[src/rtl/toggle_bank_pkg.sv]
// Shared types for the toggle_bank activity monitor.
// The window FSM state is kept here so other activity monitors can reuse it.
package toggle_bank_pkg;

    typedef enum logic {
        WIN_COUNT  = 1'b0,
        WIN_REPORT = 1'b1
    } win_state_t;

endpackage

[src/rtl/toggle_bank_popcount.sv]
// Combinational population count of a WIDTH-bit vector.
module bit_popcount #(
    parameter int WIDTH = 8,
    parameter int OUT_W = $clog2(WIDTH + 1)
) (
    input  logic [WIDTH-1:0] bits,
    output logic [OUT_W-1:0] count
);

    always_comb begin
        count = '0;
        for (int i = 0; i < WIDTH; i++) begin
            count = count + OUT_W'(bits[i]);
        end
    end

endmodule

[src/rtl/toggle_bank.sv]
// Multi-bit enabled toggle register with running parity, saturating toggle
// counter and a windowed toggle-rate report.
module toggle_bank
    import toggle_bank_pkg::*;
#(
    parameter int WIDTH  = 8,
    parameter int CNT_W  = 16,
    parameter int WINDOW = 16
) (
    input  logic             clk,
    input  logic             rst,
    input  logic             en,
    input  logic [WIDTH-1:0] d,
    input  logic             clr,
    input  logic             load,
    input  logic [WIDTH-1:0] load_val,
    output logic [WIDTH-1:0] q,
    output logic             q_parity,
    output logic [CNT_W-1:0] toggle_cnt,
    output logic             cnt_sat,
    output logic             win_valid,
    output logic [CNT_W-1:0] win_cnt
);

    localparam int PC_W = $clog2(WIDTH + 1);
    localparam int WC_W = (WINDOW > 1) ? $clog2(WINDOW) : 1;
    localparam logic [CNT_W-1:0] CNT_MAX  = '1;
    localparam logic [WC_W-1:0]  WIN_LAST = WC_W'(WINDOW - 1);

    function automatic logic [CNT_W-1:0] sat_add(input logic [CNT_W-1:0] a,
                                                 input logic [PC_W-1:0]  b);
        logic [CNT_W:0] sum;
        sum = {1'b0, a} + (CNT_W + 1)'(b);
        return sum[CNT_W] ? CNT_MAX : sum[CNT_W-1:0];
    endfunction

    logic [WIDTH-1:0] q_q, q_d;
    logic [CNT_W-1:0] cnt_q, cnt_d;
    logic             sat_q, sat_d;
    logic [CNT_W-1:0] acc_q, acc_d;
    logic [WC_W-1:0]  cyc_q, cyc_d;
    logic [CNT_W-1:0] win_cnt_q, win_cnt_d;
    win_state_t       state_q, state_d;
    logic [PC_W-1:0]  pc;
    logic [CNT_W-1:0] cnt_sum;
    logic [CNT_W-1:0] acc_sum;
    logic             win_done;

    bit_popcount #(.WIDTH(WIDTH), .OUT_W(PC_W)) u_popcount (
        .bits  (d),
        .count (pc)
    );

    assign cnt_sum = sat_add(cnt_q, pc);
    assign acc_sum = sat_add(acc_q, pc);

    always_comb begin
        q_d       = q_q;
        cnt_d     = cnt_q;
        sat_d     = sat_q;
        acc_d     = acc_q;
        cyc_d     = cyc_q;
        win_cnt_d = win_cnt_q;
        win_done  = 1'b0;
        if (clr) begin
            q_d       = '0;
            cnt_d     = '0;
            sat_d     = 1'b0;
            acc_d     = '0;
            cyc_d     = '0;
            win_cnt_d = '0;
        end else if (load) begin
            q_d = load_val;
        end else if (en) begin
            q_d   = q_q ^ d;
            cnt_d = cnt_sum;
            sat_d = sat_q | (cnt_sum == CNT_MAX);
            // The closing update of a window still contributes its own popcount.
            if (cyc_q == WIN_LAST) begin
                win_cnt_d = acc_sum;
                acc_d     = '0;
                cyc_d     = '0;
                win_done  = 1'b1;
            end else begin
                acc_d = acc_sum;
                cyc_d = cyc_q + WC_W'(1);
            end
        end
    end

    always_ff @(posedge clk or posedge rst) begin
        if (rst) begin
            q_q       <= '0;
            cnt_q     <= '0;
            sat_q     <= 1'b0;
            acc_q     <= '0;
            cyc_q     <= '0;
            win_cnt_q <= '0;
        end else begin
            q_q       <= q_d;
            cnt_q     <= cnt_d;
            sat_q     <= sat_d;
            acc_q     <= acc_d;
            cyc_q     <= cyc_d;
            win_cnt_q <= win_cnt_d;
        end
    end

    always_ff @(posedge clk or posedge rst) begin
        if (rst) begin
            state_q <= WIN_COUNT;
        end else begin
            state_q <= state_d;
        end
    end

    // clr suppresses win_done, so a clear always returns to counting.
    always_comb begin
        state_d = WIN_COUNT;
        if (win_done) begin
            state_d = WIN_REPORT;
        end
    end

    always_comb begin
        win_valid = (state_q == WIN_REPORT);
    end

    assign q          = q_q;
    assign q_parity   = ^q_q;
    assign toggle_cnt = cnt_q;
    assign cnt_sat    = sat_q;
    assign win_cnt    = win_cnt_q;

endmodule

[config.mk]
export PLATFORM = ihp-sg13g2
export DESIGN_NAME = toggle_bank
export DESIGN_NICKNAME = d
export VERILOG_FILES = /design/src/rtl/toggle_bank_pkg.sv /design/src/rtl/toggle_bank_popcount.sv /design/src/rtl/toggle_bank.sv
export SDC_FILE = /design/constraint.sdc
export NUM_CORES = 1
export LEC_CHECK = 0
export ABC_AREA = 1
export BUFFER_PORTS_ARGS = -buffer_cell sg13g2_buf_2
export CAP_MARGIN = 20
export CORE_MARGIN = 30
export CORE_UTILIZATION = 55
export DETAILED_ROUTE_END_ITERATION = 8
export HOLD_SLACK_MARGIN = 0.02
export PLACE_DENSITY = 0.87
export SLEW_MARGIN = 20
export SYNTH_ARGS = -nofsm -noshare
export SYNTH_HDL_FRONTEND = slang
export SYNTH_SLANG_ARGS = --single-unit
[constraint.sdc]
create_clock -name clk -period 4.3 [get_ports clk]
set_input_delay 0.215 -clock clk [delete_from_list [all_inputs] [get_ports clk]]
set_output_delay 0.215 -clock clk [all_outputs]
set_load 0.01 [all_outputs]
==> metrics.txt, run 1 <==
# TYPE chip_impl_metric gauge
chip_impl_metric{name="floorplan.tapcells",unit=""} 0
chip_impl_metric{name="timing.critical_path.required",unit="ns"} 4.51
chip_impl_metric{name="cpPeakStageDelay",unit="ns"} 0.24
chip_impl_metric{name="place_inst",unit=""} 553
chip_impl_metric{name="internal_power",unit="mW"} 1.15
chip_impl_metric{name="avgViaCountPerCell",unit=""} 5.99
chip_impl_metric{name="netlist-cell-type-count",unit=""} 27
chip_impl_info{name="post-synth-top-area-cell",value="sg13g2_dfrbpq_1"} 1
chip_impl_info{name="timing.setup.critical_path_class",value="input pin to register"} 1
chip_impl_metric{name="sequential_power_share",unit="%"} 57.6
chip_impl_metric{name="worst_ep_arrival_time",unit="ns"} 3.23
chip_impl_metric{name="cts_num_sinks",unit=""} 62
chip_impl_metric{name="synth.cell_area",unit="mm^2"} 0.00660
chip_impl_metric{name="timing.final.setup_violations",unit=""} 0
chip_impl_metric{name="globalplace.congestion",unit=""} 0.528
chip_impl_info{name="post_synth_most_frequent_cells",value="94 x sg13g2_nand2_1, 74 x sg13g2_inv_1, 65 x sg13g2_o21ai_1"} 1
chip_impl_info{name="cp-end-kind",value="register"} 1
chip_impl_metric{name="post_cts.repair.setup_buffers",unit=""} 0
chip_impl_metric{name="dp_hpwl",unit="um"} 10900
chip_impl_info{name="tritoncts",value="built"} 1
chip_impl_metric{name="post_cts.resized_instances",unit=""} 0
chip_impl_metric{name="multi_input_area",unit="mm^2"} 0.00304
chip_impl_metric{name="ir_worst_vdd",unit="V"} 0.00131
chip_impl_metric{name="global_route.overflow_total",unit=""} 0
chip_impl_info{name="synth_ff_type",value="sg13g2_dfrbpq_1"} 1
chip_impl_metric{name="first_pass_iters",unit=""} 5
chip_impl_metric{name="post_detailed_route_count_of_antenna_violating_nets",unit=""} 0
chip_impl_metric{name="layout_min_cycle_time",unit="ns"} 3.01
chip_impl_metric{name="slew_viols_final",unit=""} 0
chip_impl_metric{name="register_area",unit="mm^2"} 0.00304
chip_impl_metric{name="clk_latency",unit="ns"} 0.33
chip_impl_info{name="yosysMostFrequentCell",value="sg13g2_nand2_1"} 1
chip_impl_metric{name="grt_first_pass_wirelength",unit="um"} 21900
chip_impl_metric{name="routed_wire_length",unit="um"} 13800
chip_impl_metric{name="synthCells",unit=""} 477
chip_impl_metric{name="fin_total_pwr",unit="mW"} 1.42
chip_impl_metric{name="start_util",unit="%"} 57.3
chip_impl_metric{name="die_footprint",unit="mm^2"} 0.0288
chip_impl_metric{name="timing.slew.headroom",unit="%"} 75.6
chip_impl_metric{name="antenna_fix_cells",unit=""} 0
chip_impl_metric{name="antenna_found_initial",unit=""} 0
chip_impl_metric{name="post_drt_wl_per_cell",unit="um"} 24.1
chip_impl_metric{name="finalCritPeriodShare",unit="%"} 70.1
chip_impl_info{name="run_status",value="finished, violations left"} 1
chip_impl_metric{name="seq_cells_post_synth",unit=""} 62
chip_impl_metric{name="clock_tree.htree_level_count",unit=""} 4
chip_impl_metric{name="chip_width",unit="um"} 170
chip_impl_metric{name="synth_top_area_share",unit="%"} 46.0
chip_impl_info{name="path_common_cell",value="sg13g2_nand2_2"} 1
chip_impl_info{name="ctsRootBufferMaster",value="sg13g2_buf_4"} 1
chip_impl_metric{name="nets",unit=""} 593
chip_impl_metric{name="seq_area_frac_synth",unit="%"} 46.0
chip_impl_metric{name="fin_skew",unit="ns"} 0.00458
chip_impl_info{name="critical-path-slowest-cell",value="sg13g2_o21ai_1"} 1
chip_impl_metric{name="drcViolationCount",unit=""} 0
chip_impl_metric{name="grt_start_max_net_pins",unit=""} 17
chip_impl_metric{name="fanout_violations",unit=""} 1
chip_impl_metric{name="leakage",unit="nW"} 283
chip_impl_info{name="hp-class",value="input pin to register"} 1
chip_impl_metric{name="clock_path_buffers",unit=""} 2
chip_impl_metric{name="power.net_switching",unit="mW"} 0.270
chip_impl_metric{name="net_count_of_the_mapped_netlist",unit=""} 498
chip_impl_metric{name="dp_worst_setup_slack",unit="ns"} 1.02
chip_impl_metric{name="total_cts_buffers",unit=""} 17
chip_impl_metric{name="synthesis.area_per_instance",unit="um^2"} 13.8
chip_impl_metric{name="clk_pin_slew",unit="ns"} 0.03
chip_impl_metric{name="num_io_pins",unit=""} 64
chip_impl_metric{name="final-instance-count-excl-fill",unit=""} 572
chip_impl_metric{name="setup_tns_final",unit="ns"} 0
chip_impl_metric{name="grtUsageTotal",unit="%"} 6.74
chip_impl_metric{name="syn_to_final_growth",unit="%"} 16.0
chip_impl_metric{name="final_util",unit="%"} 66.4
chip_impl_metric{name="floorplan.rows",unit=""} 28
chip_impl_info{name="setup_repair_after_global_routing_missed_its_margin",value="false"} 1
chip_impl_metric{name="placeable_area",unit="mm^2"} 0.0115
chip_impl_metric{name="floorplan.die.height",unit="um"} 170
chip_impl_metric{name="place.port_buffers",unit=""} 63
chip_impl_metric{name="power.combinational.fraction",unit="%"} 11.5
chip_impl_metric{name="worst_max_slew_pin_slew",unit="ns"} 0.612
chip_impl_info{name="synth.area.top_cells",value="sg13g2_dfrbpq_1 46%, sg13g2_nand2_1 10%, sg13g2_o21ai_1 8.9%, sg13g2_inv_1 6.1%, sg13g2_xnor2_1 5.5%"} 1
chip_impl_metric{name="hold_viol_final",unit=""} 0
chip_impl_metric{name="drive_above_1_share",unit="%"} 19.9
chip_impl_metric{name="n_fill_cell",unit=""} 591
chip_impl_metric{name="p_clk_share",unit="%"} 30.9
chip_impl_info{name="violated_checks",value="fanout limit"} 1
chip_impl_metric{name="cts-hold-fix-buffers",unit=""} 0
chip_impl_metric{name="final.setup.worst_slack",unit="ns"} 1.29
chip_impl_metric{name="maximum_fanout_along_the_worst_path",unit=""} 8
chip_impl_metric{name="power-per-cell-area",unit="mW/mm^2"} 186
chip_impl_metric{name="max_cap_viol_count",unit=""} 0
chip_impl_metric{name="vias_in_the_first_global_route",unit=""} 3409
chip_impl_info{name="start_kind",value="input pin"} 1
chip_impl_metric{name="ys_warn_count",unit=""} 1
chip_impl_metric{name="detail_route.iter0.violations",unit=""} 245
chip_impl_metric{name="max_clock_freq",unit="MHz"} 332
chip_impl_metric{name="p_sw_share",unit="%"} 18.9
chip_impl_metric{name="vias",unit=""} 3429
==> kinds of logic after synthesis <==
group                     count (synthesis)  synth area share, %
xor gates and xnor gates                 26                 5.72
muxes                                     1                0.275
and+or+nand+nor                         195                 24.7
DFF                                      62                 46.0
buffers and inverters                    90                 8.02
AOI/OAI and AO/OA                       103                 15.2
==> power by group through the flow <==
stage,Sequential [mW],Clock (mW),Combinational (mW)
after detailed placement,0.828,0,0.162
after global routing,0.822,0.470,0.181
after floorplan,0.828,0,0.109
after CTS,0.821,0.446,0.164
final,0.821,0.440,0.163
after global placement,0.827,0,0.155
==> cell type report <==
class	count	share of cell area [%]
repair buffers	88	9.83
multi-input cells	325	39.6
clock inverters	2	0.142
flip-flops and latches	62	39.6
inverters	78	5.64
clock buffers	17	5.12
==> through the flow <==
stage	area, um^2	hold slack (ns)
after floorplan	6600	0.265
after detailed placement	7260	0.286
final	7660	0.108
after global routing	7660	0.0735
after CTS	7660	0.0910
after global placement	7260	0.276
==> per-layer routing <==
layer   vias up  part of all wire (%)  GRT usage, %  wire length (um)
Metal1     1759                     -             -                 -
Metal2     1533                    54          18.1              7500
Metal3      128                    41          9.75              5620
Metal4        9                   4.6             0               642
Metal5        -                  0.33             0                46
==> state kept, by name (all words and copies together), names as in the netlist <==
name	cells
acc_q	16
toggle_cnt	16
win_cnt	16
q	8
cyc_q	4
cnt_sat	1
win_valid	1
==> critical path: cells and delay by family <==
family	cells	cell delay (ns)
AND/OR/NAND/NOR	23	2.08
AO/OA/AOI/OAI	4	0.52
buffers and inverters	4	0.42
==> worst paths after layout <==
| kind | start | end | slack [ns] | depth (start not counted) |
|---|---|---|---|---|
| max | d[0] | cnt_sat | 1.29 | 31 |
| max in group asynchronous | rst | q[3] | 3.50 | 4 |
| min reg2reg | win_cnt[15] | win_cnt[15] | 0.30 | 2 |
| min in group asynchronous | rst | acc_q[12] | 0.23 | 2 |
| min | load_val[6] | q[6] | 0.11 | 3 |
| max reg2reg | toggle_cnt[0] | cnt_sat | 1.98 | 18 |
==> cells in the final DEF (no fill, tap or decap), drive strengths merged <==
cell    synthesis  layout
nand2         109     109
buf            12     105
inv            78      80
o21ai          65      65
dfrbpq         62      62
nor2           38      38
xnor2          25      25
nand3          22      22
a21oi          18      18
a21o           11      11
nor3           11      11
a22oi           9       9
nand2b          6       6
nor2b           5       5
and2            2       2
nand3b          1       1
nor4            1       1
xor2            1       1
mux2            1       1
No activity file was read; power rests on OpenSTA's default activity.
==> inputs of run 2 (changes only) <==
==> constraint.sdc (replaced) <==
create_clock -name clk -period 3.1 [get_ports clk]
set_input_delay 0.155 -clock clk [delete_from_list [all_inputs] [get_ports clk]]
set_output_delay 0.155 -clock clk [all_outputs]
set_load 0.01 [all_outputs]
==> run 2 against run 1 <==
The run still ends with fanout limit unresolved. Global-route usage fell by 0.36 points. First-iteration DRC count fell by 28%. Clock power rose by 39%. Total power rose by 39%. Non-clock buffer count rose by 2. Highest routed layer is now Metal4. Count of clock-buffer cells in the layout did not move. Cell count rose by 0.35%. Wire length fell by 4.0%. Cell area rose by 0.21%. Clock skew fell by 0.0019 ns. Die area did not move. Critical path depth fell by 3.
==> metrics.txt, run 2 (synthesized netlist as in run 1, its figures left out) <==
# TYPE chip_impl_metric gauge
chip_impl_info{name="timing.rr.end",value="cnt_sat"} 1
chip_impl_metric{name="clk_latency",unit="ns"} 0.33
chip_impl_metric{name="n_fill_cell",unit=""} 586
chip_impl_metric{name="routed_wire_length",unit="um"} 13300
chip_impl_info{name="run_status",value="finished, violations left"} 1
chip_impl_metric{name="timing.final.setup_violations",unit=""} 0
chip_impl_metric{name="post_detailed_route_count_of_antenna_violating_nets",unit=""} 0
chip_impl_metric{name="hold_viol_final",unit=""} 0
chip_impl_metric{name="slew_viols_final",unit=""} 0
chip_impl_info{name="setup_repair_after_global_routing_missed_its_margin",value="false"} 1
chip_impl_info{name="start_kind",value="input pin"} 1
chip_impl_metric{name="finalCritPeriodShare",unit="%"} 88.4
chip_impl_metric{name="cts-hold-fix-buffers",unit=""} 0
chip_impl_metric{name="dp_hpwl",unit="um"} 10700
chip_impl_metric{name="drcViolationCount",unit=""} 0
chip_impl_metric{name="max_clock_freq",unit="MHz"} 365
chip_impl_info{name="cp-end-kind",value="register"} 1
chip_impl_metric{name="setup_tns_final",unit="ns"} 0
chip_impl_metric{name="post_route_worst_hold_slack",unit="ns"} 0.0453
chip_impl_metric{name="syn_to_final_growth",unit="%"} 16.3
chip_impl_metric{name="place.port_buffers",unit=""} 63
chip_impl_metric{name="first_pass_iters",unit=""} 4
chip_impl_metric{name="max_cap_viol_count",unit=""} 0
chip_impl_info{name="tritoncts",value="built"} 1
chip_impl_info{name="most-common-layout-cells",value="94 x sg13g2_nand2_1, 76 x sg13g2_inv_1, 65 x sg13g2_o21ai_1"} 1
chip_impl_metric{name="num_io_pins",unit=""} 64
chip_impl_metric{name="clk_pin_slew",unit="ns"} 0.03
chip_impl_metric{name="worst_max_slew_pin_slew",unit="ns"} 0.538
chip_impl_metric{name="critical_path_buf_inv_count",unit=""} 2
chip_impl_metric{name="drive_above_1_share",unit="%"} 20.0
chip_impl_metric{name="antenna_found_initial",unit=""} 0
chip_impl_info{name="ctsRootBufferMaster",value="sg13g2_buf_4"} 1
chip_impl_info{name="worst_hold_startpoint",value="load_val[6]"} 1
chip_impl_metric{name="die_footprint",unit="mm^2"} 0.0288
chip_impl_metric{name="clock_path_buffers",unit=""} 2
chip_impl_metric{name="worst_ep_arrival_time",unit="ns"} 2.96
chip_impl_metric{name="multi_input_area",unit="mm^2"} 0.00304
chip_impl_info{name="final_common_cell",value="sg13g2_nand2_1"} 1
chip_impl_metric{name="global_route.overflow_total",unit=""} 0
chip_impl_info{name="path_common_cell",value="sg13g2_nand2_2"} 1
chip_impl_metric{name="post_cts.repair.setup_buffers",unit=""} 0
chip_impl_metric{name="fanout_violations",unit=""} 1
chip_impl_metric{name="vias_in_the_first_global_route",unit=""} 3428
chip_impl_metric{name="grt_start_max_net_pins",unit=""} 17
chip_impl_metric{name="power-per-cell-area",unit="mW/mm^2"} 257
chip_impl_metric{name="grt_first_pass_wirelength",unit="um"} 21000
chip_impl_metric{name="detail_route.iter0.violations",unit=""} 177
chip_impl_metric{name="place_inst",unit=""} 555
chip_impl_metric{name="total_cts_buffers",unit=""} 17
chip_impl_metric{name="avgViaCountPerCell",unit=""} 5.87
chip_impl_info{name="timing.critical_path.max_delay_family",value="simple AND/OR/NAND/NOR gates"} 1
chip_impl_metric{name="fin_total_pwr",unit="mW"} 1.97
chip_impl_metric{name="timing.reg2reg.setup_slack",unit="ns"} 0.93
chip_impl_metric{name="worstHoldPathCells",unit=""} 3
chip_impl_metric{name="register_area",unit="mm^2"} 0.00304
chip_impl_metric{name="placeable_area",unit="mm^2"} 0.0115
chip_impl_metric{name="final-instance-count-excl-fill",unit=""} 574
chip_impl_metric{name="floorplan.tapcells",unit=""} 0
chip_impl_metric{name="final.setup.worst_slack",unit="ns"} 0.358
chip_impl_metric{name="dp_worst_setup_slack",unit="ns"} 0.0956
chip_impl_metric{name="cpPeakStageDelay",unit="ns"} 0.20
chip_impl_info{name="whs_endpoint",value="q[6]"} 1
chip_impl_metric{name="leakage",unit="nW"} 282
chip_impl_metric{name="globalplace.congestion",unit=""} 0.529
chip_impl_metric{name="ff2ff_path_depth",unit=""} 17
chip_impl_metric{name="maximum_fanout_along_the_worst_path",unit=""} 7
chip_impl_metric{name="start_util",unit="%"} 57.3
chip_impl_metric{name="vias",unit=""} 3372
chip_impl_metric{name="nets",unit=""} 595
chip_impl_metric{name="floorplan.die.height",unit="um"} 170
chip_impl_metric{name="antenna_fix_cells",unit=""} 0
chip_impl_info{name="timing.rr.start",value="toggle_cnt[0]"} 1
chip_impl_metric{name="timing.critical_path.required",unit="ns"} 3.31
chip_impl_metric{name="layout_min_cycle_time",unit="ns"} 2.74
chip_impl_metric{name="cts_num_sinks",unit=""} 62
chip_impl_info{name="critical-path-slowest-cell",value="sg13g2_nand3_1"} 1
chip_impl_metric{name="timing.slew.headroom",unit="%"} 78.5
chip_impl_info{name="timing.setup.critical_path_class",value="input pin to register"} 1
chip_impl_info{name="violated_checks",value="fanout limit"} 1
chip_impl_metric{name="post_drt_wl_per_cell",unit="um"} 23.1
chip_impl_metric{name="clock_tree.htree_level_count",unit=""} 4
chip_impl_info{name="hp-class",value="input pin to register"} 1
chip_impl_metric{name="grtUsageTotal",unit="%"} 6.38
chip_impl_metric{name="fin_skew",unit="ns"} 0.00264
chip_impl_metric{name="ir_worst_vdd",unit="V"} 0.00524
chip_impl_metric{name="post_cts.resized_instances",unit=""} 0
chip_impl_metric{name="floorplan.rows",unit=""} 28
chip_impl_metric{name="chip_width",unit="um"} 170
run 2: per-stage QoR:
step | cell area, um^2 | util, %
after global routing | 7680 | 66.6
after floorplan | 6600 | -
final | 7680 | 66.6
after global placement | 7270 | 63.1
after detailed placement | 7270 | 63.1
after CTS | 7680 | 66.6
run 2: final cells by class:
type / count / share of cell area, %
flip-flops and latches: 62 / 39.6
inverters: 78 / 5.63
multi-input cells: 325 / 39.5
clock inverters: 2 / 0.142
clock buffers: 17 / 5.11
repair buffers: 90 / 10.0
run 2: worst reg2reg max path, stage delays in order (launching register included):
cell and delay, ns:
sg13g2_dfrbpq_1 0.19, sg13g2_inv_1 0.09, sg13g2_nor2_2 0.10, sg13g2_a21oi_2 0.09, sg13g2_o21ai_1 0.18, sg13g2_nand2_2 0.08, sg13g2_nand2_2 0.05, sg13g2_nand3_1 0.20
sg13g2_nor3_2 0.13, sg13g2_nand3_1 0.18, sg13g2_nor3_2 0.19, sg13g2_nand2_2 0.08, sg13g2_buf_1 0.14, sg13g2_o21ai_1 0.07, sg13g2_nand2_1 0.09, sg13g2_nor3_2 0.10
sg13g2_nand3_1 0.08, sg13g2_nand2_1 0.04
run 2: worst max path at each step:
stage / cells past startpoint / slack (ns) / endpoint / start
after global routing: 30 / 0.12 / cnt_sat / d[0]
after CTS: 29 / 0.42 / cnt_sat / d[0]
final: 28 / 0.36 / cnt_sat / d[0]
after global placement: 28 / 0.27 / cnt_sat / d[0]
after detailed placement: 29 / 0.1 / cnt_sat / d[0]
after floorplan: 27 / 0.57 / cnt_sat / d[0]
run 2: power by group:
| part | total, mW | internal (mW) | switching (mW) |
|---|---|---|---|
| logic | 0.223 | 0.0888 | 0.134 |
| clock network | 0.612 | 0.390 | 0.222 |
| registers | 1.14 | 1.12 | 0.0151 |
| total | 1.97 | 1.60 | 0.371 |
run 2: per-layer routing:
layer / routed length [um] / global-route usage (%) / up-vias
Metal4: 448 / 0 / 0
Metal2: 7250 / 16.7 / 1518
Metal5: 0 / 0 / -
Metal1: - / - / 1765
Metal3: 5560 / 9.60 / 89
==> inputs of run 3 (changes only) <==
--- a/config.mk
+++ b/config.mk
@@ -7,12 +7,13 @@
 export LEC_CHECK = 0
 export ABC_AREA = 1
 export BUFFER_PORTS_ARGS = -buffer_cell sg13g2_buf_2
-export CAP_MARGIN = 20
+export CAP_MARGIN = 10
 export CORE_MARGIN = 30
-export CORE_UTILIZATION = 55
+export CORE_UTILIZATION = 45
 export DETAILED_ROUTE_END_ITERATION = 8
 export HOLD_SLACK_MARGIN = 0.02
-export PLACE_DENSITY = 0.87
+export PLACE_DENSITY = 0.75
+export REMOVE_ABC_BUFFERS = 1
 export SLEW_MARGIN = 20
 export SYNTH_ARGS = -nofsm -noshare
 export SYNTH_HDL_FRONTEND = slang
==> run 3 against run 2 <==
The flow still finishes with violations (fanout limit). Cell area grew 0.40%. Largest cell class unchanged. Utilization fell by 12 points. Clock skew grew 0.00096 ns.
==> metrics.txt, run 3 (synthesized netlist as in run 1, its figures left out) <==
# TYPE chip_impl_metric gauge
chip_impl_metric{name="post_route_worst_hold_slack",unit="ns"} 0.0424
chip_impl_metric{name="floorplan.rows",unit=""} 31
chip_impl_metric{name="ff2ff_path_depth",unit=""} 17
chip_impl_metric{name="antenna_fix_cells",unit=""} 0
chip_impl_metric{name="clock_tree.htree_level_count",unit=""} 4
chip_impl_metric{name="global_route.overflow_total",unit=""} 0
chip_impl_metric{name="max_cap_viol_count",unit=""} 0
chip_impl_metric{name="grt_start_max_net_pins",unit=""} 17
chip_impl_metric{name="post_cts.resized_instances",unit=""} 0
chip_impl_metric{name="total_cts_buffers",unit=""} 17
chip_impl_metric{name="slew_viols_final",unit=""} 0
chip_impl_metric{name="worst_ep_arrival_time",unit="ns"} 2.98
chip_impl_info{name="worstSetupStartpoint",value="d[0]"} 1
chip_impl_metric{name="timing.slew.headroom",unit="%"} 78.5
chip_impl_metric{name="hold_viol_final",unit=""} 0
chip_impl_metric{name="max_clock_freq",unit="MHz"} 363
chip_impl_metric{name="die_footprint",unit="mm^2"} 0.0328
chip_impl_metric{name="antenna_found_initial",unit=""} 0
chip_impl_info{name="tritoncts",value="built"} 1
chip_impl_metric{name="vias",unit=""} 3329
chip_impl_metric{name="fin_skew",unit="ns"} 0.00361
chip_impl_metric{name="vias_in_the_first_global_route",unit=""} 3347
chip_impl_metric{name="chip_width",unit="um"} 181
chip_impl_info{name="final_common_cell",value="sg13g2_nand2_1"} 1
chip_impl_metric{name="drive_above_1_share",unit="%"} 19.9
chip_impl_metric{name="dp_hpwl",unit="um"} 10700
chip_impl_metric{name="setup_tns_final",unit="ns"} 0
chip_impl_info{name="timing.setup.critical_path_class",value="input pin to register"} 1
chip_impl_metric{name="leakage",unit="nW"} 438
chip_impl_info{name="violated_checks",value="fanout limit"} 1
chip_impl_metric{name="grt_first_pass_wirelength",unit="um"} 21400
chip_impl_metric{name="routed_wire_length",unit="um"} 13500
chip_impl_metric{name="wl_metal4",unit="um"} 344
chip_impl_metric{name="worst_max_slew_pin_slew",unit="ns"} 0.540
chip_impl_metric{name="avgViaCountPerCell",unit=""} 5.77
chip_impl_metric{name="timing.final.setup_violations",unit=""} 0
chip_impl_metric{name="start_util",unit="%"} 46.8
chip_impl_info{name="start_kind",value="input pin"} 1
chip_impl_info{name="setup_repair_after_global_routing_missed_its_margin",value="false"} 1
chip_impl_metric{name="multi_input_area",unit="mm^2"} 0.00304
chip_impl_metric{name="floorplan.die.height",unit="um"} 181
chip_impl_metric{name="post_cts.repair.setup_buffers",unit=""} 0
chip_impl_metric{name="maximum_fanout_along_the_worst_path",unit=""} 8
chip_impl_metric{name="layout_min_cycle_time",unit="ns"} 2.76
chip_impl_metric{name="place.port_buffers",unit=""} 63
chip_impl_info{name="cp-end-kind",value="register"} 1
chip_impl_metric{name="clk_latency",unit="ns"} 0.34
chip_impl_info{name="ctsRootBufferMaster",value="sg13g2_buf_4"} 1
chip_impl_metric{name="dp_worst_setup_slack",unit="ns"} 0.0646
chip_impl_metric{name="cts_num_sinks",unit=""} 62
chip_impl_metric{name="n_fill_cell",unit=""} 809
chip_impl_info{name="critical_path.endpoint",value="cnt_sat"} 1
chip_impl_metric{name="floorplan.tapcells",unit=""} 0
chip_impl_metric{name="globalplace.congestion",unit=""} 0.503
chip_impl_metric{name="detail_route.iter0.violations",unit=""} 218
chip_impl_metric{name="first_pass_iters",unit=""} 4
chip_impl_metric{name="post_drt_wl_per_cell",unit="um"} 23.4
chip_impl_metric{name="grtUsageTotal",unit="%"} 5.61
chip_impl_metric{name="placeable_area",unit="mm^2"} 0.0141
chip_impl_metric{name="metal3_wirelength",unit="um"} 5470
chip_impl_metric{name="final.setup.worst_slack",unit="ns"} 0.345
chip_impl_metric{name="timing.reg2reg.setup_slack",unit="ns"} 0.94
chip_impl_info{name="timing.rr.start",value="toggle_cnt[0]"} 1
chip_impl_metric{name="num_io_pins",unit=""} 64
chip_impl_metric{name="clk_pin_slew",unit="ns"} 0.03
chip_impl_metric{name="wirelength_metal2",unit="um"} 7710
chip_impl_metric{name="finalCritPeriodShare",unit="%"} 88.9
chip_impl_metric{name="fanout_violations",unit=""} 1
chip_impl_info{name="timing.rr.end",value="cnt_sat"} 1
chip_impl_metric{name="cts-hold-fix-buffers",unit=""} 0
chip_impl_metric{name="drcViolationCount",unit=""} 0
chip_impl_metric{name="register_area",unit="mm^2"} 0.00304
chip_impl_metric{name="post_detailed_route_count_of_antenna_violating_nets",unit=""} 0
chip_impl_metric{name="timing.critical_path.required",unit="ns"} 3.32
chip_impl_info{name="run_status",value="finished, violations left"} 1
chip_impl_metric{name="nets",unit=""} 598
chip_impl_metric{name="syn_to_final_growth",unit="%"} 16.7
chip_impl_metric{name="power-per-cell-area",unit="mW/mm^2"} 258
chip_impl_metric{name="ir_worst_vdd",unit="V"} 0.00281
chip_impl_metric{name="clock_path_buffers",unit=""} 2
chip_impl_info{name="most-common-layout-cells",value="94 x sg13g2_nand2_1, 76 x sg13g2_inv_1, 65 x sg13g2_o21ai_1"} 1
chip_impl_info{name="hp-class",value="input pin to register"} 1
## run 3: through the flow
step                      instances  area (um^2)  utilization (%)  power [mW]
after global placement          557         7290             51.6        1.37
after global routing            577         7710             54.6        2.06
after floorplan                 465         6500                -        1.30
final                           577         7710             54.6        1.99
after CTS                       576         7690             54.5        2.00
after detailed placement        557         7290             51.6        1.37
## run 3: cell type report
cell class                      instances  share of cell area (%)
Multi-Input combinational cell        325                    39.4
Clock buffer                           17                    5.08
Sequential cell                        62                    39.4
Clock inverter                          2                   0.141
Timing Repair Buffer                   93                    10.4
Inverter                               78                    5.60
## run 3: report_power, final
| part | switching (mW) | internal [mW] | total (mW) |
|---|---|---|---|
| logic | 0.138 | 0.0902 | 0.228 |
| registers | 0.0148 | 1.12 | 1.14 |
| clock network | 0.230 | 0.390 | 0.621 |
## run 3: worst min path at each step
stage,from,endpoint,slack (ns),depth (start not counted)
detailed placement,cyc_q[2],cyc_q[2],0.28,2
floorplan,clr,cyc_q[2],0.21,1
CTS,load_val[7],q[7],0.03,3
global route,load_val[7],q[7],0.02,3
finish,load_val[7],q[7],0.04,3
global placement,cyc_q[2],cyc_q[2],0.28,2
## run 3: critical path, cell delays in order
cell and delay (ns):
sg13g2_buf_2 0.07, sg13g2_inv_2 0.04, sg13g2_nand2_2 0.05, sg13g2_nand3_1 0.06
sg13g2_nand3_1 0.16, sg13g2_nand2_1 0.09, sg13g2_nand2_2 0.07, sg13g2_a21oi_2 0.09
sg13g2_xnor2_1 0.14, sg13g2_nor2b_1 0.17, sg13g2_nor2b_1 0.08, sg13g2_o21ai_1 0.19
sg13g2_nand2_2 0.09, sg13g2_o21ai_1 0.09, sg13g2_nand2_2 0.08, sg13g2_nand2_2 0.05
sg13g2_nand3_1 0.19, sg13g2_nor3_2 0.14, sg13g2_nand3_1 0.16, sg13g2_nor3_2 0.16
sg13g2_nand2_2 0.11, sg13g2_buf_1 0.17, sg13g2_o21ai_1 0.07, sg13g2_nand2_1 0.09
sg13g2_nor3_2 0.09, sg13g2_nand3_1 0.08, sg13g2_nand2_1 0.04
## run 3: metal layers
metal / vias up / global-route usage, % / share of wire, %
Metal1: 1763 / - / -
Metal2: 1496 / 15.0 / 57
Metal3: 70 / 8.17 / 40
Metal4: 0 / 0 / 2.5
Metal5: - / 0 / 0
